--- src/rtl/i2c_slave_if.sv ---
// Bus-side signals of the I2C responder: the SCL/SDA wires plus the
// byte-level handshake toward the local logic.
interface i2c_slave_if;
   logic       scl;
   logic       sda_in;
   logic       sda_oe;
   logic [7:0] tx_data;
   logic       tx_req;
   logic [7:0] rx_data;
   logic       rx_valid;
   logic       busy;
   logic       bus_err;

   modport slave (
      input  scl, sda_in, tx_data,
      output sda_oe, tx_req, rx_data, rx_valid, busy, bus_err
   );

   modport master (
      output scl, sda_in, tx_data,
      input  sda_oe, tx_req, rx_data, rx_valid, busy, bus_err
   );
endinterface

--- src/rtl/i2c_slave.sv ---
// I2C responder: answers to one 7-bit address, accepts write bytes and
// returns read bytes supplied by local logic. SCL/SDA are oversampled by
// clk through synchronizers; the responder never stretches SCL.
module i2c_slave #(
   parameter logic [6:0] SLAVE_ADDR  = 7'b0111001,
   parameter int         SYNC_STAGES = 2
) (
   input logic        clk,
   input logic        rst_n,
   i2c_slave_if.slave bus
);

   typedef enum logic [2:0] {
      IDLE, ADDR, ADDR_ACK, WR, WR_ACK, RD, RD_ACK, IGNORE
   } state_t;

   localparam int STAGES = (SYNC_STAGES < 2) ? 2 : SYNC_STAGES;

   logic [STAGES-1:0] sclSync;
   logic [STAGES-1:0] sdaSync;
   logic              sclDly;
   logic              sdaDly;
   logic              sclNow;
   logic              sdaNow;
   logic              sclRise;
   logic              sclFall;
   logic              startDet;
   logic              stopDet;
   logic              framingErr;

   state_t     state;
   logic [3:0] bitCnt;
   logic [7:0] shiftReg;
   logic [7:0] rxData;
   logic       sdaOe;
   logic       txReq;
   logic       rxValid;
   logic       busyReg;
   logic       busErr;

   // Synchronizers reset to 1 so a released reset looks like an idle bus
   // and can never be mistaken for a START.
   always_ff @(posedge clk or negedge rst_n) begin
      if (!rst_n) begin
         sclSync <= '1;
         sdaSync <= '1;
         sclDly  <= 1'b1;
         sdaDly  <= 1'b1;
      end else begin
         sclSync <= {sclSync[STAGES-2:0], bus.scl};
         sdaSync <= {sdaSync[STAGES-2:0], bus.sda_in};
         sclDly  <= sclNow;
         sdaDly  <= sdaNow;
      end
   end

   assign sclNow     = sclSync[STAGES-1];
   assign sdaNow     = sdaSync[STAGES-1];
   assign sclRise    = sclNow & ~sclDly;
   assign sclFall    = ~sclNow & sclDly;
   assign startDet   = sclNow & sclDly & sdaDly & ~sdaNow;
   assign stopDet    = sclNow & sclDly & ~sdaDly & sdaNow;
   assign framingErr = (state != IDLE) && (state != IGNORE) && (bitCnt != 4'd0);

   // Protocol FSM. STOP beats START beats SCL edges. In ADDR the counter
   // follows rising edges, because the SCL fall that closes a START is not
   // a data bit; in WR and RD it follows falling edges, so the SCL rise that
   // opens a repeated START or STOP after an ACK slot leaves it at 0.
   always_ff @(posedge clk or negedge rst_n) begin
      if (!rst_n) begin
         state    <= IDLE;
         bitCnt   <= 4'd0;
         shiftReg <= 8'h00;
         rxData   <= 8'h00;
         sdaOe    <= 1'b0;
         txReq    <= 1'b0;
         rxValid  <= 1'b0;
         busyReg  <= 1'b0;
         busErr   <= 1'b0;
      end else begin
         txReq   <= 1'b0;
         rxValid <= 1'b0;
         busErr  <= 1'b0;
         if (stopDet) begin
            busErr  <= framingErr;
            state   <= IDLE;
            sdaOe   <= 1'b0;
            busyReg <= 1'b0;
            bitCnt  <= 4'd0;
         end else if (startDet) begin
            busErr <= framingErr;
            state  <= ADDR;
            sdaOe  <= 1'b0;
            bitCnt <= 4'd0;
         end else begin
            case (state)
               IDLE, IGNORE: begin
                  sdaOe <= 1'b0;
               end
               ADDR: begin
                  if (sclRise) begin
                     shiftReg <= {shiftReg[6:0], sdaNow};
                     if (bitCnt == 4'd7) begin
                        bitCnt <= 4'd8;
                        if (shiftReg[6:0] == SLAVE_ADDR) begin
                           state   <= ADDR_ACK;
                           busyReg <= 1'b1;
                        end else begin
                           state   <= IGNORE;
                           busyReg <= 1'b0;
                        end
                     end else begin
                        bitCnt <= bitCnt + 4'd1;
                     end
                  end
               end
               ADDR_ACK: begin
                  if (sclFall) begin
                     if (bitCnt == 4'd8) begin
                        sdaOe  <= 1'b1;
                        bitCnt <= 4'd0;
                     end else if (shiftReg[0]) begin
                        state    <= RD;
                        shiftReg <= bus.tx_data;
                        txReq    <= 1'b1;
                        sdaOe    <= ~bus.tx_data[7];
                     end else begin
                        state <= WR;
                        sdaOe <= 1'b0;
                     end
                  end
               end
               WR: begin
                  if (sclRise) begin
                     shiftReg <= {shiftReg[6:0], sdaNow};
                     if (bitCnt == 4'd7) begin
                        rxData  <= {shiftReg[6:0], sdaNow};
                        rxValid <= 1'b1;
                        state   <= WR_ACK;
                        bitCnt  <= 4'd8;
                     end
                  end else if (sclFall) begin
                     bitCnt <= bitCnt + 4'd1;
                  end
               end
               WR_ACK: begin
                  if (sclFall) begin
                     if (bitCnt == 4'd8) begin
                        sdaOe  <= 1'b1;
                        bitCnt <= 4'd0;
                     end else begin
                        state <= WR;
                        sdaOe <= 1'b0;
                     end
                  end
               end
               RD: begin
                  if (sclFall) begin
                     if (bitCnt == 4'd7) begin
                        sdaOe  <= 1'b0;
                        state  <= RD_ACK;
                        bitCnt <= 4'd0;
                     end else begin
                        shiftReg <= {shiftReg[6:0], 1'b0};
                        sdaOe    <= ~shiftReg[6];
                        bitCnt   <= bitCnt + 4'd1;
                     end
                  end
               end
               RD_ACK: begin
                  if (sclRise && sdaNow) begin
                     state   <= IGNORE;
                     busyReg <= 1'b0;
                  end else if (sclFall) begin
                     state    <= RD;
                     shiftReg <= bus.tx_data;
                     txReq    <= 1'b1;
                     sdaOe    <= ~bus.tx_data[7];
                  end
               end
               default: begin
                  state <= IDLE;
                  sdaOe <= 1'b0;
               end
            endcase
         end
      end
   end

   assign bus.sda_oe   = sdaOe;
   assign bus.tx_req   = txReq;
   assign bus.rx_data  = rxData;
   assign bus.rx_valid = rxValid;
   assign bus.busy     = busyReg;
   assign bus.bus_err  = busErr;

endmodule

--- src/flat_wrapper.sv ---
// flat-port wrapper written by rule: the top's interface ports become plain ports
module i2c_slave_flat 
#(
   parameter logic [6:0] SLAVE_ADDR  = 7'b0111001,
   parameter int         SYNC_STAGES = 2
)
  (clk, rst_n, bus_scl, bus_sda_in, bus_tx_data, bus_sda_oe, bus_tx_req, bus_rx_data, bus_rx_valid, bus_busy, bus_bus_err);
  i2c_slave_if bus_i ();
  input logic clk;
  input logic rst_n;
  input wire logic [$bits(bus_i.scl)-1:0] bus_scl;
  input wire logic [$bits(bus_i.sda_in)-1:0] bus_sda_in;
  input wire logic [$bits(bus_i.tx_data)-1:0] bus_tx_data;
  output wire logic [$bits(bus_i.sda_oe)-1:0] bus_sda_oe;
  output wire logic [$bits(bus_i.tx_req)-1:0] bus_tx_req;
  output wire logic [$bits(bus_i.rx_data)-1:0] bus_rx_data;
  output wire logic [$bits(bus_i.rx_valid)-1:0] bus_rx_valid;
  output wire logic [$bits(bus_i.busy)-1:0] bus_busy;
  output wire logic [$bits(bus_i.bus_err)-1:0] bus_bus_err;
  assign bus_i.scl = bus_scl;
  assign bus_i.sda_in = bus_sda_in;
  assign bus_i.tx_data = bus_tx_data;
  assign bus_sda_oe = bus_i.sda_oe;
  assign bus_tx_req = bus_i.tx_req;
  assign bus_rx_data = bus_i.rx_data;
  assign bus_rx_valid = bus_i.rx_valid;
  assign bus_busy = bus_i.busy;
  assign bus_bus_err = bus_i.bus_err;
  i2c_slave #(.SLAVE_ADDR(SLAVE_ADDR), .SYNC_STAGES(SYNC_STAGES)) u_core (.clk(clk), .rst_n(rst_n), .bus(bus_i));
endmodule
--- config.mk ---
export PLATFORM = asap7
export DESIGN_NAME = i2c_slave_flat
export DESIGN_NICKNAME = d
export VERILOG_FILES = /design/src/rtl/i2c_slave_if.sv /design/src/rtl/i2c_slave.sv /design/src/flat_wrapper.sv
export SDC_FILE = /design/constraint.sdc
export NUM_CORES = 1
export LEC_CHECK = 0
export BUFFER_PORTS_ARGS = -buffer_cell BUFx2_ASAP7_75t_R
export CORE_AREA = 1 1 9.3 9.5
export CORNER = TC
export DETAILED_ROUTE_END_ITERATION = 10
export DIE_AREA = 0 0 10.3 10.5
export SLEW_MARGIN = 5
export SYNTH_ARGS = -nofsm -noshare
export SYNTH_HDL_FRONTEND = slang
export SYNTH_SLANG_ARGS = --single-unit
--- constraint.sdc ---
# times in ps, capacitances in fF
create_clock -name clk -period 720 [get_ports clk]
set_input_delay 36 -clock clk [delete_from_list [all_inputs] [get_ports clk]]
set_output_delay 36 -clock clk [all_outputs]
set_load 1 [all_outputs]
--- asap7_excerpts/config.mk ---
# Some lines of asap7/config.mk
# The design's config.mk overrides what is set with ?=.
export DONT_USE_CELLS          = *x1p*_ASAP7* *xp*_ASAP7*
export DONT_USE_CELLS          += SDF* ICG*
export MIN_ROUTING_LAYER       ?= M2
export MIN_CLK_ROUTING_LAYER   ?= M4
export MAX_ROUTING_LAYER       ?= M7
--- asap7_excerpts/tech.lef ---
# Some lines of asap7/lef/asap7_tech_1x_201209.lef
LAYER M2
  TYPE ROUTING ;
  DIRECTION HORIZONTAL ;
  WIDTH 0.018 ;
  PITCH 0.045 0.036 ;
END M2
LAYER M3
  TYPE ROUTING ;
  DIRECTION VERTICAL ;
  PITCH 0.036 ;
  WIDTH 0.018 ;
END M3
LAYER M4
  TYPE ROUTING ;
  DIRECTION HORIZONTAL ;
  PITCH 0.048 ;
  WIDTH 0.024 ;
END M4
LAYER M5
  TYPE ROUTING ;
  DIRECTION VERTICAL ;
  PITCH 0.048 ;
  WIDTH 0.024 ;
END M5
LAYER M6
  TYPE ROUTING ;
  DIRECTION HORIZONTAL ;
  PITCH 0.064 ;
  WIDTH 0.032 ;
END M6
LAYER M7
  TYPE ROUTING ;
  DIRECTION VERTICAL ;
  PITCH 0.064 ;
  WIDTH 0.032 ;
  TYPE ROUTING ;
  DIRECTION VERTICAL ;
END M7
# Some lines of asap7/lef/asap7sc7p5t_28_R_1x_220121a.lef
SITE asap7sc7p5t
  CLASS CORE ;
  SIZE 0.054 BY 0.270 ;
END asap7sc7p5t
--- asap7_excerpts/setRC.tcl ---
# Some lines of asap7/setRC.tcl
# Resistance in kohm and capacitance in fF, per um of wire. Final timing uses extracted values instead.
set_layer_rc -layer M2 -resistance 4.62311E-02 -capacitance 1.84542E-01
set_layer_rc -layer M3 -resistance 3.63251E-02 -capacitance 1.53955E-01
set_layer_rc -layer M4 -resistance 2.03083E-02 -capacitance 1.89434E-01
set_layer_rc -layer M5 -resistance 1.93005E-02 -capacitance 1.71593E-01
set_layer_rc -layer M6 -resistance 1.18619E-02 -capacitance 1.76146E-01
set_layer_rc -layer M7 -resistance 1.25311E-02 -capacitance 1.47030E-01
set_wire_rc -signal -resistance 3.23151E-02 -capacitance 1.73323E-01
set_wire_rc -clock -resistance 5.13971E-02 -capacitance 1.44549E-01
--- asap7_excerpts/cells.lib ---
/* An excerpt, not the whole library; the values are those that the flow read. It holds, for a
   selection of cell families, the type with the most instances after synthesis (run 1). It also
   covers part of the worst setup path after layout (run 1). Delay tables are given for some arcs of
   that path. Where several tables fit an arc's edges, the slowest sets its delay; tables that set
   no delay on this path are left out. Further tables are examples, with their first few index
   points only. All files have the units and conditions of the first. Everything else is left out.
   */
/* asap7/lib/NLDM/asap7sc7p5t_AO_RVT_TT_nldm_211120.lib.gz */
library (asap7sc7p5t_AO_RVT_TT_nldm_211120) {
  delay_model : table_lookup;
  capacitive_load_unit (1,ff);
  leakage_power_unit : "1pW";
  time_unit : "1ps";
  voltage_unit : "1V";
  nom_temperature : 25;
  nom_voltage : 0.7;
  operating_conditions (PVT_0P7V_25C) {
    process : 1;
    temperature : 25;
    voltage : 0.7;
  }
  lu_table_template (delay_template_7x7_x1) {
    variable_1 : input_net_transition;
    variable_2 : total_output_net_capacitance;
  }
  cell (AO21x1_ASAP7_75t_R) {
    area : 0.08748;
    leakage_power () {
      value : 121.333;
    }
    pin (Y) {
      direction : output;
      function : "(A1 * A2) + (B)";
      max_capacitance : 46.08;
    }
    pin (A1) {
      direction : input;
      capacitance : 0.556025;
      rise_capacitance : 0.556025;
      fall_capacitance : 0.547479;
    }
    pin (A2) {
      direction : input;
      capacitance : 0.57002;
      rise_capacitance : 0.57002;
      fall_capacitance : 0.56961;
    }
    pin (B) {
      direction : input;
      capacitance : 0.570737;
      rise_capacitance : 0.56451;
      fall_capacitance : 0.570737;
    }
  }
  cell (AO221x1_ASAP7_75t_R) {
    area : 0.1458;
    pin (Y) {
      direction : output;
      function : "(A1 * A2) + (B1 * B2) + (C)";
      max_capacitance : 46.08;
      timing () {
        related_pin : "C";
        timing_sense : positive_unate;
        timing_type : combinational;
        when : "(A1 * !A2 * !B1 * !B2)";
        cell_rise (delay_template_7x7_x1) {
          index_1 ("5, 10, 20, 40, 80, 160, 320");
          index_2 ("0.72, 1.44, 2.88, 5.76, 11.52, 23.04, 46.08");
          values ( \
            "17.7606, 21.0098, 26.9605, 38.4528, 61.2283, 106.649, 197.398", \
            "19.5392, 22.7839, 28.7486, 40.2784, 63.0087, 108.433, 199.176", \
            "22.9005, 26.1287, 32.0901, 43.6086, 66.3974, 111.837, 202.594", \
            "28.5142, 31.8007, 37.8167, 49.3475, 72.1611, 117.6, 208.366", \
            "36.2168, 39.6353, 45.7017, 57.277, 80.1444, 125.644, 216.389", \
            "46.5905, 50.2392, 56.4637, 68.0518, 90.8561, 136.501, 227.264", \
            "60.1638, 64.3535, 70.9533, 82.5993, 105.532, 150.936, 242.145" \
          );
        }
      }
    }
    pin (A1) {
      direction : input;
      capacitance : 0.47191;
      rise_capacitance : 0.464921;
      fall_capacitance : 0.47191;
    }
    pin (A2) {
      direction : input;
      capacitance : 0.437606;
      rise_capacitance : 0.435392;
      fall_capacitance : 0.437606;
    }
    pin (B1) {
      direction : input;
      capacitance : 0.517836;
      rise_capacitance : 0.517645;
      fall_capacitance : 0.517836;
    }
    pin (B2) {
      direction : input;
      capacitance : 0.484954;
      rise_capacitance : 0.484954;
      fall_capacitance : 0.479405;
    }
    pin (C) {
      direction : input;
      capacitance : 0.481658;
      rise_capacitance : 0.475252;
      fall_capacitance : 0.481658;
    }
  }
}
/* asap7/lib/NLDM/asap7sc7p5t_INVBUF_RVT_TT_nldm_220122.lib.gz */
library (asap7sc7p5t_INVBUF_RVT_TT_nldm_211120) {
  lu_table_template (delay_template_7x7_x1) {
    variable_1 : input_net_transition;
    variable_2 : total_output_net_capacitance;
  }
  cell (INVx1_ASAP7_75t_R) {
    area : 0.04374;
    leakage_power () {
      value : 51.1588;
    }
    pin (Y) {
      direction : output;
      function : "!A";
      max_capacitance : 46.08;
    }
    pin (A) {
      direction : input;
      capacitance : 0.619928;
      rise_capacitance : 0.619928;
      fall_capacitance : 0.619647;
    }
  }
  cell (INVx2_ASAP7_75t_R) {
    area : 0.05832;
    pin (Y) {
      direction : output;
      function : "!A";
      max_capacitance : 92.16;
      timing () {
        related_pin : "A";
        timing_sense : negative_unate;
        timing_type : combinational;
        cell_rise (delay_template_7x7_x1) {
          index_1 ("5, 10, 20, 40, 80, 160, 320");
          index_2 ("1.44, 2.88, 5.76, 11.52, 23.04, 46.08, 92.16");
          values ( \
            "6.49347, 9.41474, 15.2047, 26.5584, 49.3146, 94.8683, 185.85", \
            "8.27935, 11.1874, 16.9408, 28.3718, 51.0889, 96.5722, 187.521", \
            "11.0707, 14.8192, 20.7805, 32.1129, 54.7735, 100.292, 191.147", \
            "14.8689, 20.0835, 27.8112, 39.6002, 62.1793, 107.58, 198.812", \
            "20.0249, 27.2426, 38.1003, 53.869, 77.4781, 122.866, 213.88", \
            "27.0267, 36.9854, 52.263, 74.0819, 105.708, 153.744, 243.782", \
            "36.7686, 50.5268, 71.2707, 101.886, 145.512, 209.626, 305.512" \
          );
        }
      }
    }
    pin (A) {
      direction : input;
      capacitance : 1.19281;
      rise_capacitance : 1.19281;
      fall_capacitance : 1.19161;
    }
  }
}
/* asap7/lib/NLDM/asap7sc7p5t_SEQ_RVT_TT_nldm_220123.lib */
library (asap7sc7p5t_SEQ_RVT_TT_nldm_220123) {
  lu_table_template (delay_template_7x7) {
    variable_1 : input_net_transition;
    variable_2 : total_output_net_capacitance;
  }
  power_lut_template (passive_power_template_7x1) {
    variable_1 : input_transition_time;
  }
  cell (DFFASRHQNx1_ASAP7_75t_R) {
    area : 0.37908;
    leakage_power () {
      value : 288.555;
    }
    pin (QN) {
      direction : output;
      function : "IQN";
      max_capacitance : 46.08;
      timing () {
        related_pin : "CLK";
        timing_sense : non_unate;
        timing_type : rising_edge;
        cell_fall (delay_template_7x7) {
          index_1 ("5, 10, 20, 40, 80, 160, 320");
          index_2 ("0.72, 1.44, 2.88, 5.76, 11.52, 23.04, 46.08");
          values ( \
            "52.3163, 58.133, 67.2161, 80.6453, 102.26, 141.037, 216.121", \
            "54.0278, 59.8579, 68.9454, 82.3745, 103.994, 142.767, 217.848", \
            "57.3852, 63.2169, 72.3062, 85.7377, 107.359, 146.133, 221.215", \
            "63.0432, 68.8819, 77.9739, 91.4094, 113.046, 151.79, 226.828", \
            "71.2421, 77.1001, 86.1947, 99.6339, 121.274, 160.028, 235.072", \
            "82.509, 88.3227, 97.4044, 110.844, 132.466, 171.227, 246.26", \
            "97.6352, 103.419, 112.47, 125.896, 147.549, 186.348, 261.403" \
          );
        }
      }
    }
    pin (CLK) {
      direction : input;
      capacitance : 0.462899;
      rise_capacitance : 0.462899;
      fall_capacitance : 0.461096;
      internal_power () {
        when : "(!D * !RESETN * !SETN * !QN)";
        rise_power (passive_power_template_7x1) {
          index_1 ("5, 10, 20");
          values ( \
            "0.267014, 0.264108, 0.259228" \
          );
        }
      }
    }
    pin (D) {
      direction : input;
      capacitance : 0.561679;
      rise_capacitance : 0.561679;
      fall_capacitance : 0.558755;
    }
    pin (RESETN) {
      direction : input;
      capacitance : 0.73979;
      rise_capacitance : 0.73979;
      fall_capacitance : 0.737324;
    }
    pin (SETN) {
      direction : input;
      capacitance : 1.07945;
      rise_capacitance : 1.07724;
      fall_capacitance : 1.07945;
    }
    ff (IQN,IQNN) {
      clear : "!SETN";
      clocked_on : "CLK";
      next_state : "!D";
      preset : "!RESETN";
    }
  }
}
# Cells and area after synthesis (run 1), for the excerpt's cell types
synth_cell_usage:
  columns: ["cell_type", "count", "area_um2"]
  rows:
  - ["DFFASRHQNx1", 33, 12.510]
  - ["INVx1", 32, 1.400]
  - ["AO21x1", 22, 1.925]
  - ["AO221x1", 5, 0.729]
  - ["INVx2", 3, 0.175]
  - ["other types (24)", 122, 12.918]
  - ["all cells", 217, 29.656]

# Cell delays on the worst setup path of the routed design (run 1)
# With extracted wires. A load is pins plus wire; the timer also models wire resistance, so a delay can differ from the table's value at that load.
layout_path_start:
  path_type: "register to register"
  launch_clk_at_ps: 51.7
layout_path_arcs:
  columns: ["cell_type", "pins", "edge_in_out", "wire_delay_in_ps", "input_transition_ps", "load_cap_fF", "arc_delay_ps", "t_out_ps"]
  rows:
  - ["DFFASRHQNx1", "CLK -> QN", "rise -> fall", 0.0, 31.8, 16.28, 124.5, 176.1]
  - ["INVx2", "A -> Y", "fall -> rise", 1.9, 132.0, 7.24, 52.1, 230.1]
  - ["AND3x1", "A -> Y", "rise -> rise", 0.7, 64.0, 2.23, 42.3, 273.1]
  - ["AO32x1", "B1 -> Y", "rise -> rise", 0.1, 27.9, 1.30, 32.8, 306.1]
  - ["AO221x1", "C -> Y", "rise -> rise", 0.1, 20.5, 12.08, 67.8, 374.0]
  - ["AOI221x1", "C -> Y", "rise -> fall", 1.7, 115.9, 1.31, 37.7, 413.4]
  - ["AOI21x1", "B -> Y", "fall -> rise", 0.1, 42.3, 0.77, 19.8, 433.3]
layout_path_end:
  arrival_time_ps: 433.4
  t_required_ps: 751.7
  slack_ps: 318.2

==> results of run 1 <==
==> cells in the mapped netlist <==
cell type    count
AND2x4           1
AND5x1           2
AND4x1           6
OR2x2            1
AO21x1          22
BUFx4f           1
BUFx6f           4
OR4x2            1
AND3x2           1
NAND2x1         15
OA211x2          7
OA21x2          15
AND3x1           9
NOR2x1           9
INVx2            3
DFFASRHQNx1     33
OR3x1            7
AO32x1           4
NOR3x1           1
INVx1           32
XOR2x2           1
AND2x2          10
AO221x1          5
OR4x1            5
BUFx2            4
AOI21x1         10
AOI221x1         6
TIEHIx1          1
AO222x2          1
==> metrics by stage <==
step | util [%] | cell area [sq um] | total power [uW] | cells | setup WS, ps
2_1_floorplan | - | 31.1 | 228 | 249 | 427
3_3_place_gp | 48.6 | 33.6 | 241 | 326 | 330
3_5_place_dp | 48.6 | 33.6 | 241 | 326 | 328
4_1_cts | 50.1 | 34.7 | 273 | 339 | 323
5_1_grt | 50.2 | 34.7 | 285 | 340 | 299
6_report | 50.2 | 34.7 | 272 | 340 | 318
==> power by group through the flow <==
stage	sequential, uW	clock [uW]	combinational [uW]
6_report	97.0	32.0	143
3_3_place_gp	98.7	0	143
2_1_floorplan	83.1	0	145
5_1_grt	99.1	34.2	151
4_1_cts	97.0	32.7	143
3_5_place_dp	98.6	0	143
==> sequential cells by signal, indices dropped and copies added (netlist names), 2 cells and up <==
register,count
u_core.bus.rx_data,8
u_core.sclSync,2
u_core.state,3
u_core.sdaSync,2
u_core.shiftReg,7
u_core.bitCnt,4
==> critical path: cells and delay by family, from the launching register on <==
kind            cells  cell delay (ps)
buf+inv             1               52
compound gates      4              158
simple gates        1               42
flops               1              124
==> cell type report <==
cell class,instances,area (sq um),area share [%]
Clock buffer,7,0.612,1.76
Clock inverter,1,0.0729,0.210
Inverter,35,1.57,4.53
Multi-Input combinational cell,139,14.5,41.8
Sequential cell,33,12.5,36.0
Tap cell,62,1.81,5.20
Tie cell,33,1.44,4.15
Timing Repair Buffer,30,2.19,6.29
==> cells in the final DEF (no fill, tap or decap), types with 10 or more instances in the layout <==
master	netlist	routed
OA21x2	15	15
AO21x1	22	22
DFFASRHQNx1	33	33
BUFx2	4	36
TIEHIx1	1	33
NAND2x1	15	15
AOI21x1	10	10
AND2x2	10	10
INVx1	32	32
==> logic make-up after synthesis <==
kind of cell              share of synthesized area, %
DFF                                               42.2
other                                            0.147
buffers and inverters                             8.65
AOI/OAI and AO/OA                                 27.1
xor gates and xnor gates                         0.541
and+or+nand+nor                                   21.4
==> worst min path at each step <==
stage	startpoint	end	slack, ps	depth (start not counted)
6_report	bus_tx_data[6]	u_core.shiftReg[6]	0.8	3
4_1_cts	bus_tx_data[2]	u_core.shiftReg[2]	0.3	3
3_3_place_gp	bus_sda_in	u_core.sdaSync[0]	41	1
2_1_floorplan	rst_n	u_core.sclDly	9	0
5_1_grt	bus_tx_data[6]	u_core.shiftReg[6]	0.2	3
3_5_place_dp	bus_sda_in	u_core.sdaSync[0]	41	1
==> repair_timing <==
action                                 CTS  global route
gates resized for setup                  0             0
endpoints found under the hold margin    3             1
hold buffers                             5             1
==> layer usage <==
metal,global-route usage [%],routed length (um),up-vias
M6,0,0,0
M7,0,0,-
M3,12.9,275,112
M1,-,-,850
M2,16.3,237,1236
M4,1.87,47,22
M5,1.64,15,0
==> flow_metrics.tcl, run 1 <==
set metrics [dict create \
    status "complete, no violations" \
    area_delta_synth_final_pct 17.2 \
    critical_path.endpoint "u_core.shiftReg[4]" \
    crit_type "register to register" \
    cts_made_buffers 5 \
    yosys-top-cells-area "DFFASRHQNx1 (42%), AO21x1 (6.5%), OA21x2 (5.2%)" \
    min_path_type "primary input to register" \
    critPathArrivalTime_ps 433 \
    synth_top_area_cell "DFFASRHQNx1" \
    synth_cell_types 29 \
    path_clk_slew_ps 33 \
    p_leak_uw 0.0227 \
    seq_power_share_pct 35.6 \
    diodes 0 \
    die_h_um 10.5 \
    antenna_left 0 \
    p_clk_share_pct 11.7 \
    synth_area_sq_um 29.7 \
    core_sq_um 69.2 \
    drt-vias-per-instance 6.53 \
    synthCells 217 \
    grt_pass1_wl_um 941 \
    worst_pin_slew_ps 161 \
    cts-root-buf "BUFx2" \
    io_buffers 24 \
    synth_top_area_share_pct 42.2 \
    rsz0062_at_grt "false" \
    ys_seq_area_share_pct 42.2 \
    rrSetupSlack_ps 318 \
    setup_violations 0 \
    cp-startpoint "u_core.state[2]" \
    p_int_uw 153 \
    die_w_um 10.3 \
    synth_seq_cells 33 \
    post-route-period-util_pct 55.8 \
    cts_setup_buffers 0 \
    drtIter0Drc 71 \
    power_density_mw_per_mm2 7840 \
    start_util_pct 42.9 \
    max-vdd-ir-drop_uv 1600 \
    die_area_sq_um 108 \
    cts_tree "built" \
    cts.sinks 33 \
    whs_ps 0.810 \
    syn_avg_cell_area_sq_um 0.137 \
    dr.pass1.iters 3 \
    nFillCells 405 \
    drive_gt1_share_pct 28.4 \
    grt_pass1_vias 1977 \
    fmax_ghz 2.49 \
    grt_max_degree 34 \
    tns_ps 0 \
    grt-ovfl-total 0 \
    grt_use_total_pct 6.72 \
    drv_slew 0 \
    period_needed_ps 402 \
    sw_frac_of_total_pct 43.9 \
    worstReg2RegEnd "u_core.shiftReg[4]" \
    finClkSkew_ps 5.47 \
    required_ps 752 \
    via_count 2220 \
    cp-start-kind "register" \
    drcViolationCount 0 \
    r2r-start "u_core.state[2]" \
    dp_hpwl_um 434 \
    ctsLongestPathBuffers 2 \
    nNetsFinal 289 \
    io-pin-count 25 \
    wl_per_cell_um 1.69 \
    place.gp.congestion 0.546 \
    finalHoldViolCount 0 \
    yosysWarnings 1 \
    cpMaxStageDelayCell "DFFASRHQNx1" \
    htreeDepth 2 \
    reg2reg_depth 6 \
    path_cells "INVx2 > AND3x1 > AO32x1 > AO221x1 > AOI221x1 > AOI21x1" \
    combPwrFrac_pct 52.6 \
    rows 31 \
    netSwitchingPower_uw 120 \
    critical_path_peak_fanout 21 \
    end_kind "register" \
    clock_latency_ps 52 \
    wirelength_um 576 \
    max-cap-violations 0 \
    slew_headroom_pct 49.8 \
    crit_path_max_incr_delay_ps 124 \
]
No activity file was read; power rests on OpenSTA's default activity.
==> run 2: changes to the inputs <==
==> constraint.sdc (replaced) <==
# times in ps, capacitances in fF
create_clock -name clk -period 400 [get_ports clk]
set_input_delay 20 -clock clk [delete_from_list [all_inputs] [get_ports clk]]
set_output_delay 20 -clock clk [all_outputs]
set_load 1 [all_outputs]
==> run 2 against run 1 <==
Against the previous run: largest power group unchanged; sequential power grew 60%; combinational power grew 100%; clock power rose by 82%; routed wire length is 4.5% higher; total power grew 85%; flip-flop and latch count unchanged; hold slack gained 1.9 ps; core utilization up 1.5 points; count of clock-buffer cells in the layout did not move; global-route usage increased by 0.34 points.
==> flow_metrics.tcl, run 2 (synthesis results as in run 1) <==
set metrics [dict create \
    post_cts_resized 0 \
    max-vdd-ir-drop_uv 2930 \
    io-pin-count 25 \
    layout.cells.non_filler 353 \
    antenna_left 0 \
    finClkSkew_ps 4.28 \
    status "complete, no violations" \
    htreeDepth 2 \
    seq_power_share_pct 30.8 \
    netSwitchingPower_uw 221 \
    cts_setup_buffers 0 \
    drive_gt1_share_pct 31.6 \
    cp-start-kind "register" \
    path_clk_slew_ps 32 \
    nNetsFinal 302 \
    rrSetupSlack_ps 68 \
    period_needed_ps 332 \
    dp_hpwl_um 453 \
    setup_violations 0 \
    place.gp.congestion 0.538 \
    r2r-start "u_core.state[0]" \
    drv_slew 0 \
    post-route-period-util_pct 82.9 \
    cts_made_buffers 5 \
    final_cell_mix "BUFx2 (43), DFFASRHQNx1 (33), TIEHIx1 (33)" \
    worstReg2RegEnd "u_core.shiftReg[2]" \
    grt_max_degree 34 \
    fmax_ghz 3.01 \
    mostFrequentLayoutCell "BUFx2" \
    max-cap-violations 0 \
    hold_buffers 13 \
    holdCritStartpoint "bus_tx_data[5]" \
    critPathArrivalTime_ps 363 \
    wl_per_cell_um 1.71 \
    p_clk_share_pct 11.5 \
    end_kind "register" \
    die_w_um 10.3 \
    combPwrFrac_pct 57.6 \
    crit_type "register to register" \
    start_util_pct 42.9 \
    grt_pass1_wl_um 998 \
    area_delta_synth_final_pct 20.6 \
    dr.pass1.iters 4 \
    power_density_mw_per_mm2 14100 \
    rows 31 \
    nFillCells 391 \
    hold_depth 4 \
    io_buffers 24 \
    required_ps 432 \
    grt_pass1_vias 2092 \
    core_sq_um 69.2 \
    whs_ps 2.67 \
    grt_use_total_pct 7.05 \
    grt-ovfl-total 0 \
    worst_pin_slew_ps 152 \
    tns_ps 0 \
    slew_headroom_pct 52.5 \
    largest_reg_flops 8 \
    wirelength_um 602 \
    drtIter0Drc 66 \
    p_leak_uw 0.0239 \
    critical_path_peak_fanout 12 \
    diodes 0 \
    cts-root-buf "BUFx2" \
    reg2reg_depth 6 \
    die_area_sq_um 108 \
    p_int_uw 284 \
    ctsLongestPathBuffers 2 \
    rsz0062_at_grt "false" \
    holdPathEnd "u_core.shiftReg[5]" \
    via_count 2318 \
    clock_latency_ps 51 \
    die_h_um 10.5 \
    cts.sinks 33 \
    drcViolationCount 0 \
    min_path_type "primary input to register" \
    cts_tree "built" \
    sw_frac_of_total_pct 43.7 \
    drt-vias-per-instance 6.57 \
    finalHoldViolCount 0 \
    post-place-cells 332 \
]
[run 2: area by class of cell]
class / count / area, sq um / share of cell area, %
Clock buffer: 7 / 0.612 / 1.71
Timing Repair Buffer: 43 / 3.22 / 9.01
Tap cell: 62 / 1.81 / 5.05
Sequential cell: 33 / 12.5 / 35.0
Tie cell: 33 / 1.44 / 4.03
Multi-Input combinational cell: 139 / 14.5 / 40.6
Inverter: 35 / 1.57 / 4.40
Clock inverter: 1 / 0.0729 / 0.204
[run 2: worst max-delay path by stage]
stage,to,slack (ps),from,cells after the start
final,u_core.shiftReg[2],68,u_core.state[0],6
after global routing,u_core.shiftReg[6],55,u_core.state[0],6
after CTS,u_core.shiftReg[6],70,u_core.state[0],6
after detailed placement,u_core.shiftReg[2],74,u_core.state[0],6
after global placement,u_core.shiftReg[3],78,u_core.state[0],6
after floorplan,u_core.shiftReg[3],107,u_core.state[2],8
[run 2: layer usage]
metal,track usage [%],wire length [um],up-vias
M7,0,0,-
M4,1.84,52,19
M5,1.29,11,0
M2,15.9,235,1289
M3,15.1,303,134
M1,-,-,876
M6,0,0,0
[run 2: power by group through the flow]
stage / Sequential, uW / Combinational [uW] / Clock (uW)
global route: 158 / 306 / 62.0
CTS: 156 / 290 / 60.3
detailed placement: 159 / 287 / 0
finish: 155 / 291 / 58.2
floorplan: 150 / 261 / 0
global placement: 158 / 286 / 0
[run 2: metrics by stage]
step / cell area (sq um) / util [%] / worst slack (ps) / power [uW]
6_report: 35.8 / 51.7 / 68.2 / 504
5_1_grt: 35.8 / 51.7 / 54.7 / 526
4_1_cts: 35.8 / 51.7 / 70.2 / 506
3_5_place_dp: 34.1 / 49.4 / 73.7 / 446
3_3_place_gp: 34.1 / 49.4 / 77.7 / 445
2_1_floorplan: 31.1 / - / 107 / 411
[run 2: critical path: stages (launching register included)]
cell and delay, ps:
DFFASRHQNx1 99, INVx2 19, AND3x1 34, AO32x1 32, AO221x1 68, AOI221x1 39
AOI21x1 19
==> run 3: changes to the inputs <==
--- a/config.mk
+++ b/config.mk
@@ -10,6 +10,7 @@
 export CORNER = TC
 export DETAILED_ROUTE_END_ITERATION = 10
 export DIE_AREA = 0 0 10.3 10.5
+export PLACE_DENSITY = 0.66
 export SLEW_MARGIN = 5
 export SYNTH_ARGS = -nofsm -noshare
 export SYNTH_HDL_FRONTEND = slang
==> constraint.sdc (replaced) <==
# times in ps, capacitances in fF
create_clock -name clk -period 300 [get_ports clk]
set_input_delay 15 -clock clk [delete_from_list [all_inputs] [get_ports clk]]
set_output_delay 15 -clock clk [all_outputs]
set_load 1 [all_outputs]
==> run 3 against run 2 <==
Against the previous run: flip-flop and latch count did not move; count of clock-buffer cells in the layout did not move; sequential share of layout area fell by 2.8 points; cell count rose by 9.9%; global-route usage rose by 0.18 points; die area did not move; largest cell class unchanged; largest power group unchanged.
==> flow_metrics.tcl, run 3 (synthesis results as in run 1) <==
set metrics [dict create \
    place.gp.congestion 0.529 \
    required_ps 349 \
    whs_ps 9.57 \
    worstReg2RegEnd "u_core.bitCnt[2]" \
    mostFrequentLayoutCell "BUFx2" \
    grt_use_total_pct 7.23 \
    setup_violations 0 \
    cts_setup_buffers 0 \
    drtIter0Drc 61 \
    critPathArrivalTime_ps 349 \
    final_cell_mix "BUFx2 (51), DFFASRHQNx1 (33), TIEHIx1 (33)" \
    die_w_um 10.3 \
    wl_per_cell_um 1.58 \
    rrSetupSlack_ps 0.5 \
    area_delta_synth_final_pct 31.3 \
    path_cells "BUFx6f > AO21x1 > OA211x2 > AO222x2 > OR3x1 > AND2x2 > AO221x1" \
    clock_latency_ps 53 \
    cts.sinks 33 \
    drive_gt1_share_pct 39.3 \
    slew_headroom_pct 52.0 \
    period_needed_ps 300 \
    hold_depth 4 \
    crit_buf_inv 1 \
    diodes 0 \
    cts-root-buf "BUFx2" \
    nNetsFinal 337 \
    cts_made_buffers 5 \
    tns_ps 0 \
    cpMaxStageDelayCell "DFFASRHQNx1" \
    rows 31 \
    core_sq_um 69.2 \
    cp_top_family "compound AO/OA/AOI/OAI gates" \
    r2r-start "u_core.state[2]" \
    grt_pass1_vias 2197 \
    grt-ovfl-total 0 \
    cp-start-kind "register" \
    worst_pin_slew_ps 154 \
    max-cap-violations 0 \
    start_util_pct 42.9 \
    die_area_sq_um 108 \
    reg2reg_depth 7 \
    post-route-period-util_pct 99.8 \
    status "complete, no violations" \
    p_leak_uw 0.0285 \
    drv_slew 0 \
    cts_tree "built" \
    ctsLongestPathBuffers 2 \
    io-pin-count 25 \
    cp.depth 7 \
    final_cell_area_sq_um 38.9 \
    finClkSkew_ps 4.76 \
    die_h_um 10.5 \
    end_kind "register" \
    nFillCells 379 \
    holdPathEnd "u_core.sclSync[0]" \
    io_buffers 24 \
    grt_max_degree 34 \
    drcViolationCount 0 \
    path_clk_slew_ps 32 \
    crit_type "register to register" \
    finalHoldViolCount 0 \
    antenna_left 0 \
    min_path_type "primary input to register" \
    holdCritStartpoint "bus_scl" \
    rsz0062_at_grt "true" \
    drt-vias-per-instance 6.32 \
    grt_pass1_wl_um 1010 \
    critical_path_peak_fanout 8 \
    placed_area_sq_um 36.6 \
    via_count 2453 \
    dp_hpwl_um 463 \
    power_density_mw_per_mm2 18900 \
    wirelength_um 612 \
    fmax_ghz 3.34 \
    max-vdd-ir-drop_uv 3940 \
    htreeDepth 2 \
    crit_path_max_incr_delay_ps 73 \
    largest_reg_flops 8 \
    dr.pass1.iters 4 \
]
run 3: area by class of cell:
| class | instances | area (sq um) | share of cell area [%] |
|---|---|---|---|
| well taps | 62 | 1.81 | 4.64 |
| multi-input cells | 139 | 14.6 | 37.4 |
| repair buffers | 78 | 6.37 | 16.4 |
| clock buffers | 7 | 0.612 | 1.57 |
| clock inverters | 1 | 0.0729 | 0.187 |
| tie cells | 33 | 1.44 | 3.71 |
| inverters | 35 | 1.57 | 4.04 |
| flip-flops and latches | 33 | 12.5 | 32.1 |
run 3: worst max-delay path by stage:
stage                              end             from  slack (ps)
floorplan           u_core.shiftReg[3]  u_core.state[2]           7
detailed placement    u_core.bitCnt[2]  u_core.state[2]           3
global placement      u_core.bitCnt[1]  u_core.state[2]           5
global route          u_core.bitCnt[2]  u_core.state[2]          -4
finish                u_core.bitCnt[2]  u_core.state[2]         0.5
CTS                   u_core.bitCnt[2]  u_core.state[2]          -1
run 3: power by group:
group | internal [uW] | total, uW | switching [uW]
clock network | 32.6 | 77.7 | 45.1
logic | 233 | 468 | 235
registers | 166 | 192 | 25.8
total | 431 | 737 | 306
run 3: worst min-delay path, delay by kind of cell:
family / cells / cell delay [ps]
buffers and inverters: 4 / 65
run 3: routing by layer:
metal  global-route usage, %  up-vias  wire length, um
M7                         0        -                0
M6                         0        0                0
M5                      2.38        0               18
M4                      1.87       22               63
M3                      14.1      155              294
M2                      16.9     1330              235
M1                         -      946                -
run 3: metrics by stage:
| stage | utilization (%) | std cells | setup WS (ps) | power [uW] |
|---|---|---|---|---|
| 2_1_floorplan | - | 249 | 7.17 | 548 |
| 5_1_grt | 56.3 | 388 | -4.43 | 765 |
| 3_3_place_gp | 53.0 | 359 | 4.75 | 651 |
| 3_5_place_dp | 53.0 | 359 | 2.83 | 652 |
| 6_report | 56.3 | 388 | 0.465 | 737 |
| 4_1_cts | 56.1 | 387 | -1.14 | 733 |
run 3: timing repair:
action | CTS | global route
hold buffers | 20 | 1
endpoints found under the hold margin | 36 | 1
gates resized for setup | 0 | 3
endpoints found under the setup margin | 1 | 8
pin swaps | 0 | 4
